$ cat config.mk
export PLATFORM = ihp-sg13g2
export DESIGN_NAME = cmerge_sync_req_fifo
export DESIGN_NICKNAME = d
export VERILOG_FILES = /design/src/rtl/cmerge_sync_req_fifo.sv
export SDC_FILE = /design/constraint.sdc
export NUM_CORES = 1
export LEC_CHECK = 0
export BUFFER_PORTS_ARGS = -buffer_cell sg13g2_buf_2
export CORE_AREA = 20 20 108 111
export DETAILED_ROUTE_END_ITERATION = 10
export DIE_AREA = 0 0 128 131
export PLACE_DENSITY = 0.82
export REMOVE_ABC_BUFFERS = 1
export SYNTH_ARGS = -nofsm -noshare
export SYNTH_HDL_FRONTEND = slang
export SYNTH_SLANG_ARGS = --single-unit
$ cat constraint.sdc
create_clock -name clk -period 0.88 [get_ports clk]
set_input_delay 0.044 -clock clk [delete_from_list [all_inputs] [get_ports clk]]
set_output_delay 0.044 -clock clk [all_outputs]
set_load 0.005 [all_outputs]
$ cat src/rtl/cmerge_sync_req_fifo.sv
// Synchronous request FIFO behind the 6-way mutex merge: synchronises the drive strobe,
// queues i_data, returns a free pulse per entry. Optional high-water mark via CMERGE_FIFO_HWM_EN.
module cmerge_sync_req_fifo #(
    parameter int unsigned DW     = 6,
    parameter int unsigned DEPTH  = 4,
    parameter int unsigned FREE_W = 2
) (
    input  logic                     clk,
    input  logic                     rst,
    input  logic                     i_drive,
    input  logic [DW-1:0]            i_data,
    output logic                     o_free,
    output logic                     o_valid,
    output logic [DW-1:0]            o_data,
    input  logic                     i_ready,
    output logic [$clog2(DEPTH):0]   o_count,
`ifdef CMERGE_FIFO_HWM_EN
    input  logic                     i_hwm_clr,
    output logic [$clog2(DEPTH):0]   o_hwm,
`endif
    output logic                     o_full
);

    localparam int unsigned AW  = $clog2(DEPTH);
    localparam int unsigned CW  = AW + 1;
    localparam int unsigned FCW = $clog2(FREE_W + 1);

    typedef enum logic [2:0] {S_IDLE, S_STALL, S_PUSH, S_FREE, S_WAIT_LOW} state_t;

    state_t           state_q, state_d;
    logic             drv_d1_q, drv_d2_q, drv_d3_q;
    logic [1:0]       sync_vld_q;
    logic             arm_q;
    logic [FCW-1:0]   free_cnt_q, free_cnt_d;
    logic             free_q, free_d;
    logic [DW-1:0]    mem_q [DEPTH];
    logic [AW-1:0]    wr_ptr_q, rd_ptr_q;
    logic [CW-1:0]    count_q, count_d;
    logic             rise, full, push, pop;

    // A drive held across reset must be seen low once before it can be captured again;
    // sync_vld_q marks when drv_d2_q reflects the real input after the synchroniser clears.
    assign rise = drv_d2_q & ~drv_d3_q & arm_q;
    assign full = (count_q == CW'(DEPTH));
    assign pop  = o_valid & i_ready;

    always_ff @(posedge clk) begin
        if (rst) begin
            drv_d1_q   <= 1'b0;
            drv_d2_q   <= 1'b0;
            drv_d3_q   <= 1'b0;
            sync_vld_q <= '0;
            arm_q      <= 1'b0;
            state_q    <= S_IDLE;
            free_cnt_q <= '0;
            free_q     <= 1'b0;
        end else begin
            drv_d1_q   <= i_drive;
            drv_d2_q   <= drv_d1_q;
            drv_d3_q   <= drv_d2_q;
            sync_vld_q <= {sync_vld_q[0], 1'b1};
            arm_q      <= arm_q | (sync_vld_q[1] & ~drv_d2_q);
            state_q    <= state_d;
            free_cnt_q <= free_cnt_d;
            free_q     <= free_d;
        end
    end

    always_comb begin
        state_d = state_q;
        case (state_q)
            S_IDLE:     if (rise) state_d = full ? S_STALL : S_PUSH;
            S_STALL:    if (!full) state_d = S_PUSH;
            S_PUSH:     state_d = S_FREE;
            S_FREE:     if (free_cnt_q <= FCW'(1)) state_d = S_WAIT_LOW;
            S_WAIT_LOW: if (!drv_d2_q) state_d = S_IDLE;
            default:    state_d = S_IDLE;
        endcase
    end

    always_comb begin
        push       = (state_q == S_PUSH);
        free_d     = (state_d == S_FREE);
        free_cnt_d = free_cnt_q;
        if (state_q == S_PUSH)
            free_cnt_d = FCW'(FREE_W);
        else if (state_q == S_FREE)
            free_cnt_d = free_cnt_q - FCW'(1);
    end

    assign count_d = count_q + CW'(push) - CW'(pop);

    always_ff @(posedge clk) begin
        if (rst) begin
            for (int unsigned i = 0; i < DEPTH; i++) mem_q[i] <= '0;
            wr_ptr_q <= '0;
            rd_ptr_q <= '0;
            count_q  <= '0;
        end else begin
            if (push) begin
                mem_q[wr_ptr_q] <= i_data;
                wr_ptr_q <= (wr_ptr_q == AW'(DEPTH - 1)) ? '0 : wr_ptr_q + AW'(1);
            end
            if (pop)
                rd_ptr_q <= (rd_ptr_q == AW'(DEPTH - 1)) ? '0 : rd_ptr_q + AW'(1);
            count_q <= count_d;
        end
    end

    always_ff @(posedge clk) begin
        if (!rst) assert (!(push && !pop && full));
    end

`ifdef CMERGE_FIFO_HWM_EN
    logic [CW-1:0] hwm_q;

    always_ff @(posedge clk) begin
        if (rst)
            hwm_q <= '0;
        else if (i_hwm_clr)
            hwm_q <= count_q;
        else if (count_q > hwm_q)
            hwm_q <= count_q;
    end

    assign o_hwm = hwm_q;
`endif

    assign o_free  = free_q;
    assign o_valid = (count_q != '0);
    assign o_data  = mem_q[rd_ptr_q];
    assign o_count = count_q;
    assign o_full  = full;

endmodule

==> results of run 1 <==
## worst paths after layout
kind	end	start	slack (ps)
setup / recovery	mem_q[2][0]	state_q[2]	-70
hold / removal	mem_q[3][5]	i_data[5]	30
setup reg to reg	mem_q[2][0]	state_q[2]	-70
hold reg to reg	drv_d2_q	drv_d1_q	260
## power by group through the flow
stage,combinational [mW],sequential [mW],clock (mW)
after floorplan,0.126,2.87,0
after global placement,0.226,2.86,0
after detailed placement,0.229,2.86,0
after CTS,0.236,2.83,0.851
after global routing,0.261,2.83,0.927
final,0.239,2.83,0.826
## repair_timing
action | 4_1_cts | 5_1_grt
endpoints found under the hold margin | 1 | 0
resized for setup | 9 | 4
setup endpoints to repair | 35 | 41
hold buffers | 1 | 0
pin swaps | 5 | 6
setup buffers | 4 | 3
## layout make-up
class,count,share of cell area
sequential,45,0.459
multi-input combinational,124,0.326
timing repair buffer,57,0.111
tie,45,0.0677
clock buffer,9,0.0271
inverter,6,0.00677
clock inverter,3,0.00339
## metal layers
metal	routed length [um]	vias to the layer above	GRT usage	part of all wire
Metal4	19	2	0	0.0031
Metal5	24	-	0	0.0039
Metal2	3590	631	0.135	0.59
Metal1	-	847	-	-
Metal3	2500	8	0.0797	0.41
## synth_stat cells (all sizes together)
library cell / number / area share
or2: 1 / 0.0023
nand4: 5 / 0.014
or3: 1 / 0.0033
xor2: 2 / 0.0075
xnor2: 3 / 0.011
dfrbpq: 45 / 0.57
o21ai: 2 / 0.0047
nand3b: 2 / 0.0066
nor2: 14 / 0.027
mux4: 6 / 0.059
nand2: 9 / 0.018
nor4: 3 / 0.011
buf: 9 / 0.020
and3: 1 / 0.0033
tiehi: 1 / 0.0019
mux2: 23 / 0.11
nor2b: 22 / 0.052
nand3: 2 / 0.0047
and2: 6 / 0.014
inv: 6 / 0.0084
a21o: 1 / 0.0033
a21oi: 13 / 0.030
nor3: 4 / 0.0094
nand2b: 4 / 0.011
## critical path: stages, from the launching register on
cell      delay (ps)
dfrbpq_2         200
nand2b_2         120
nor4_2           120
buf_1            110
nand2_2           60
buf_4            100
mux2_1           130
## registers in the layout (all words and copies together) (netlist names), named ones only
register,cells
o_free,1
free_cnt_q,2
drv_d2_q,1
rd_ptr_q,2
arm_q,1
o_count,3
mem_q,24
state_q,3
drv_d3_q,1
sync_vld_q,2
drv_d1_q,1
wr_ptr_q,2
## through the flow
stage                     hold WS, ps  setup TNS (ps)  power [mW]
after floorplan                  96.7           -2010        3.00
after global placement            197            -842        3.09
after detailed placement          199           -1910        3.09
after CTS                        21.3            -898        3.92
after global routing             10.7           -2720        4.02
final                            29.6           -1160        3.90
## cells by family (layout without fill, tap and decap cells)
| logic type | count (synthesis) | after routing | synth area share |
|---|---|---|---|
| and+or+nand+nor | 74 | 74 | 0.177 |
| DFF | 45 | 45 | 0.569 |
| muxes | 29 | 29 | 0.167 |
| AOI/OAI and AO/OA | 16 | 16 | 0.0384 |
| buffers and inverters | 15 | 75 | 0.0281 |
| xor gates and xnor gates | 5 | 5 | 0.0187 |
| other | 1 | 45 | 0.00187 |
==> reports/qor.yml, run 1 <==
placement:
  place.gp.congestion: 0.492
  dp_hpwl_um: 4630
  dp.cells: 271
  postPlaceCellArea_um2: 4570
  dp_slack_ps: -140
  port_buffers: 21
detailed_routing:
  routed_wl_um: 6130
  viasPerCell: 5.15
  avgRoutedWirePerCell_um: 21.2
  first_pass_iters: 4
  first_iter_violations: 55
  vias: 1488
  drc: 0
  ant_nets: 0
global_route:
  grt_pass1_vias: 1580
  grt-ovfl-total: 0
  grt_use_total: 0.0524
  grt_max_degree: 9
  antenna_found_initial: 0
  grt_pass1_wl_um: 9700
cells_and_area:
  drive_gt1_frac: 0.187
  final_cell_mix: "45 x tiehi, 41 x dfrbpq_1, 27 x buf_2"
  postLayoutCellArea_um2: 4820
  stdcell_count: 289
  fillers: 382
  final_common_cell: "tiehi"
  finalNetCount: 298
  seqCellArea_um2: 2210
  multi_input_area_um2: 1570
  fin_util: 0.631
  diodes: 0
  areaGrowthSynthToFinish_pct: 24.4
timing:
  finalCritPeriodShare: 1.08
  maxSlewViolCount: 0
  fmax_mhz: 1060
  setup_viol: 28
  final.setup_skew_ps: 7.33
  drv_fanout: 0
  rsz0062_at_grt: "yes"
  maxSlewHeadroom: 0.912
  fin_crit_ps: 947
  tightest_slew_ps: 220
  setup_slack_ps: -67.4
  hold_viol: 0
clock_tree:
  clk_pin_slew_ps: 50
  clk_latency_ps: 230
  cts_root_buffer: "buf_4"
  numCtsBuffers: 9
  cts_tree: "done"
  cts_buffer_depth: 2
  clock_sinks: 45
  htree_levels: 3
power:
  switchingPower_mw: 0.576
  p_int_mw: 3.32
  p_leak_nw: 200
  ir_drop_uv: 4940
  seqPwrFrac: 0.727
  p_clk_frac: 0.212
  p_per_area_nw_per_um2: 809
  comb_power_share: 0.061
  netSwitchingFraction: 0.148
status:
  violations: "setup timing"
  run_status: "complete, but fails checks"
floorplanning:
  nWellTaps: 0
  die_area_um2: 16800
  dieHeight_um: 131
  die_width_um: 128
  initial_core_util: 0.507
  io_pins: 22
  rows: 23
  design.core.area_um2: 7640
yosys:
  syn_inst: 185
  postSynthAreaPerCell_um2: 20.9
  ys_seq_area_frac: 0.569
  synth_warnings: 1
  synth_area_um2: 3870
  ys_types: 31
  ys_seq_elements: 45
hold_path:
  hp-class: "in2reg"
  holdPathStages: 3
setup_path:
  end_kind: "flop"
  startpoint_type: "flop"
  r2r_cells: 6
  crit_required_ps: 990
  critPathMaxFanout: 3
  critPathKind: "reg2reg"
  cp.arrival_ps: 1060
job:
  drv_cap: 0
Note: power is estimated with default switching activity, not from simulation.
==> run 2: changes to the inputs <==
--- a/config.mk
+++ b/config.mk
@@ -6,10 +6,10 @@
 export NUM_CORES = 1
 export LEC_CHECK = 0
 export BUFFER_PORTS_ARGS = -buffer_cell sg13g2_buf_2
-export CORE_AREA = 20 20 108 111
+export CORE_AREA = 20 20 119 122
 export DETAILED_ROUTE_END_ITERATION = 10
-export DIE_AREA = 0 0 128 131
-export PLACE_DENSITY = 0.82
+export DIE_AREA = 0 0 139 142
+export PLACE_DENSITY = 0.68
 export REMOVE_ABC_BUFFERS = 1
 export SYNTH_ARGS = -nofsm -noshare
 export SYNTH_HDL_FRONTEND = slang
==> run 2 against run 1 <==
The run still ends with setup timing unresolved. Hold slack worse by 6.4 ps. Final cell count is 1.0% higher. Clock-buffer cell count stayed put. Power is 0.89% higher. Clock power is 2.9% higher. Maximum frequency is 2.6% higher. Sequential power hardly changed. Via count is 1.1% higher.
==> reports/qor.yml, run 2 (same netlist as run 1, synthesis figures left out) <==
status:
  run_status: "complete, but fails checks"
  violations: "setup timing"
floorplanning:
  io_pins: 22
  design.core.area_um2: 9670
  initial_core_util: 0.401
  nWellTaps: 0
  dieHeight_um: 142
  die_area_um2: 19700
  die_width_um: 139
  rows: 26
timing:
  fmax_mhz: 1080
  maxSlewHeadroom: 0.929
  tightest_slew_ps: 177
  maxSlewViolCount: 0
  setup_viol: 25
  final.setup_skew_ps: 5.11
  rsz0062_at_grt: "yes"
  hold_slack_ps: 23.2
  fin_crit_ps: 924
  setup_slack_ps: -43.7
  drv_fanout: 0
  finalCritPeriodShare: 1.05
  hold_viol: 0
global_route:
  grt_max_degree: 9
  grt_pass1_wl_um: 10300
  grt_pass1_vias: 1626
  grt-ovfl-total: 0
  antenna_found_initial: 0
  metal3_usage: 0.0752
  grtUsagemetal4: 0
  grt_busiest_layer: "Metal2"
  use_metal2: 0.122
  grt_use_total: 0.0478
detailed_routing:
  wl_metal3_um: 2830
  routed_wl_um: 6450
  ant_nets: 0
  viasPerCell: 5.15
  first_pass_iters: 4
  route.metal4.wl_um: 60
  avgRoutedWirePerCell_um: 22.1
  metal2_length_um: 3570
  drc: 0
  vias: 1505
  first_iter_violations: 54
clock_tree:
  clk_latency_ps: 230
  cts_tree: "done"
  cts_root_buffer: "buf_4"
  cts_buffer_depth: 2
  htree_levels: 3
  clock_sinks: 45
  clk_pin_slew_ps: 50
  numCtsBuffers: 9
cells_and_area:
  top_register: "mem_q"
  areaGrowthSynthToFinish_pct: 25.9
  finalNetCount: 301
  stdcell_count: 292
  final_cell_mix: "45 x tiehi, 40 x dfrbpq_1, 26 x buf_2"
  drive_gt1_frac: 0.202
  final_common_cell: "tiehi"
  fin_util: 0.504
  largest_reg_flops: 24
  diodes: 0
power:
  comb_power_share: 0.064
  p_per_area_nw_per_um2: 807
  p_int_mw: 3.33
  p_clk_frac: 0.216
  ir_drop_uv: 5190
  switchingPower_mw: 0.604
  seqPwrFrac: 0.720
  p_leak_nw: 317
  netSwitchingFraction: 0.153
hold_path:
  hp-class: "in2reg"
  holdPathStages: 3
  worst_hold_path.endpoint: "mem_q[3][5]"
  min_from: "i_data[5]"
job:
  drv_cap: 0
placement:
  port_buffers: 21
  place.gp.congestion: 0.482
  dp_hpwl_um: 4710
  dp.cells: 276
setup_path:
  r2r_start: "state_q[2]"
  end_kind: "flop"
  cp.arrival_ps: 1040
  rrSetupSlack_ps: -40
  crit_required_ps: 990
  critPathKind: "reg2reg"
  r2r_cells: 6
  timing.rr.end: "mem_q[1][3]"
  critPathMaxFanout: 6
  startpoint_type: "flop"
## run 2: area by class of cell
type	instances	area, um2
Multi-Input combinational cell	124	1590
Timing Repair Buffer	60	568
Clock inverter	3	16.3
Fill cell	573	4800
Sequential cell	45	2210
Clock buffer	9	131
Tie cell	45	327
Inverter	6	32.7
## run 2: metrics by stage
step | power [mW] | setup TNS (ps) | setup slack [ps] | cell area, um2
CTS | 3.97 | -600 | -55.4 | 4840
detailed placement | 3.11 | -949 | -60.5 | 4630
global route | 4.06 | -2660 | -118 | 4880
finish | 3.93 | -587 | -43.7 | 4880
floorplan | 3.00 | -2010 | -163 | 4120
global placement | 3.10 | -401 | -40.8 | 4630
## run 2: per-layer routing
metal,share of wire,up-vias
Metal5,0,-
Metal3,0.44,20
Metal4,0.0093,0
Metal1,-,849
Metal2,0.55,636
## run 2: power by group through the flow
stage,clock network (mW),registers (mW),logic [mW]
2_1_floorplan,0,2.87,0.126
3_3_place_gp,0,2.86,0.239
3_5_place_dp,0,2.87,0.242
4_1_cts,0.887,2.83,0.250
5_1_grt,0.949,2.83,0.282
6_report,0.850,2.83,0.253
## run 2: timing repair
| item | in CTS | in global routing |
|---|---|---|
| setup endpoints to repair | 34 | 41 |
| endpoints found under the hold margin | 1 | 0 |
| setup buffers | 3 | 1 |
| pin swaps | 9 | 3 |
| hold buffers | 1 | 0 |
| gates resized for setup | 5 | 9 |
## run 2: worst max-delay path, stage by stage, from the launching register on
cell and delay, ps:
dfrbpq_2 190, buf_1 80, nor2b_2 70, buf_1 90, nand4_1 100, buf_4 140
mux2_1 140
## run 2: how the worst max path moves through the flow
stage	slack (ps)	depth (start not counted)	startpoint	end
2_1_floorplan	-160	4	state_q[1]	mem_q[3][1]
3_3_place_gp	-40	5	state_q[2]	o_count[1]
3_5_place_dp	-60	6	state_q[2]	mem_q[3][0]
4_1_cts	-60	5	state_q[2]	mem_q[0][4]
5_1_grt	-120	5	state_q[2]	mem_q[0][4]
6_report	-40	6	state_q[2]	mem_q[1][3]
==> run 3: changes to the inputs <==
==> constraint.sdc (replaced) <==
create_clock -name clk -period 0.88 [get_ports clk]
set_input_delay 0.044 -clock clk [delete_from_list [all_inputs] [get_ports clk]]
set_output_delay 0.044 -clock clk [all_outputs]
set_load 0.1 [all_outputs]
==> run 3 against run 2 <==
The run still ends with setup timing unresolved. Largest cell class unchanged. Global-route usage about the same. Combinational power up 47%. Sequential cell count unchanged. Routed wire length up 1.3%. Clock-buffer cell count unchanged. Clock power down 2%. Design area up 7.1%. Utilization up 3.6 points.
==> reports/qor.yml, run 3 (same netlist as run 1, synthesis figures left out) <==
clock_tree:
  numCtsBuffers: 9
  clk_pin_slew_ps: 50
  cts_buffer_depth: 2
  clock_sinks: 45
  cts_tree: "done"
  cts_root_buffer: "buf_4"
  clk_latency_ps: 230
  htree_levels: 3
global_route:
  grt_busiest_layer: "Metal2"
  grt_max_degree: 9
  grt_pass1_vias: 1639
  grt_pass1_wl_um: 10200
  grt_use_total: 0.0479
  grtUsagemetal4: 0
  metal3_usage: 0.0738
  antenna_found_initial: 0
  use_metal2: 0.125
  grt-ovfl-total: 0
detailed_routing:
  viasPerCell: 5.18
  ant_nets: 0
  routed_wl_um: 6530
  vias: 1528
  first_iter_violations: 51
  first_pass_iters: 4
  avgRoutedWirePerCell_um: 22.1
  drc: 0
timing:
  fin_crit_ps: 975
  rsz0062_at_grt: "yes"
  hold_slack_ps: 19.0
  tightest_slew_ps: 216
  final.setup_skew_ps: 4.90
  setup_slack_ps: -95.2
  maxSlewHeadroom: 0.914
  setup_viol: 31
  finalCritPeriodShare: 1.11
  maxSlewViolCount: 0
  fmax_mhz: 1030
  drv_fanout: 0
  setup-tns-final_ps: -1430
  hold_viol: 0
power:
  ir_drop_uv: 2860
  p_per_area_nw_per_um2: 774
  p_leak_nw: 313
cells_and_area:
  largest_reg_flops: 24
  drive_gt1_frac: 0.234
  postLayoutCellArea_um2: 5220
  fillers: 524
  stdcell_count: 295
  diodes: 0
  top_register: "mem_q"
  fin_util: 0.540
  final_common_cell: "tiehi"
  finalNetCount: 304
  areaGrowthSynthToFinish_pct: 34.8
  final_cell_mix: "45 x tiehi, 39 x dfrbpq_1, 23 x mux2_1"
setup_path:
  crit_required_ps: 1000
  startpoint_type: "flop"
  end_kind: "flop"
  critPathMaxFanout: 6
  timing.rr.end: "mem_q[0][5]"
  rrSetupSlack_ps: -100
  critPathKind: "reg2reg"
  r2r_start: "state_q[2]"
  r2r_cells: 5
  endpoint: "mem_q[0][5]"
  cp.arrival_ps: 1090
  cp-startpoint: "state_q[2]"
status:
  violations: "setup timing"
  run_status: "complete, but fails checks"
floorplanning:
  initial_core_util: 0.401
  design.core.area_um2: 9670
  dieHeight_um: 142
  io_pins: 22
  die_width_um: 139
  nWellTaps: 0
  die_area_um2: 19700
  rows: 26
placement:
  place.gp.congestion: 0.471
  dp_hpwl_um: 4770
  dp.cells: 274
  postPlaceCellArea_um2: 4870
  port_buffers: 21
hold_path:
  hp-class: "in2reg"
  holdPathStages: 3
job:
  drv_cap: 0
[run 3: per-layer routing]
layer,vias up,wire length [um]
Metal4,0,89
Metal1,856,-
Metal3,14,2760
Metal5,-,0
Metal2,658,3680
[run 3: worst max-delay path, cell delays in order, from the launching register on]
cell      delay (ps)
dfrbpq_2         200
nand2b_2         130
nor4_2           160
nand2b_1         130
buf_8            110
mux2_1           140
[run 3: what timing repair did]
| action | CTS | global route |
|---|---|---|
| setup buffers | 5 | 4 |
| endpoints found under the hold margin | 1 | 2 |
| gates resized for setup | 14 | 14 |
| hold buffers | 1 | 1 |
| pin swaps | 8 | 5 |
| setup endpoints to repair | 36 | 42 |
[run 3: how the worst min path moves through the flow]
stage	to	from	slack, ps
after detailed placement	drv_d1_q	i_drive	200
final	mem_q[3][5]	i_data[5]	20
after global placement	drv_d1_q	i_drive	200
after global routing	mem_q[0][3]	i_data[3]	3
after CTS	mem_q[3][5]	i_data[5]	10
after floorplan	free_cnt_q[0]	rst	100
[run 3: where the power goes]
part / total [mW] / internal (mW) / switching (mW)
clock: 0.837 / 0.386 / 0.451
combinational: 0.372 / 0.173 / 0.199
sequential: 2.83 / 2.81 / 0.0191
total: 4.04 / 3.37 / 0.669
[run 3: cell type report]
cell class | instances | area (um2) | area share
clock buffers | 9 | 131 | 0.0250
clock inverters | 3 | 16.3 | 0.00313
tie cells | 45 | 327 | 0.0626
multi-input cells | 124 | 1610 | 0.308
repair buffers | 63 | 891 | 0.171
flip-flops and latches | 45 | 2220 | 0.424
inverters | 6 | 32.7 | 0.00626
[run 3: metrics by stage]
step	setup WS (ps)	power (mW)
2_1_floorplan	-587	3.06
3_3_place_gp	-40.7	3.20
3_5_place_dp	-62.6	3.21
4_1_cts	-114	4.05
5_1_grt	-150	4.17
6_report	-95.2	4.04
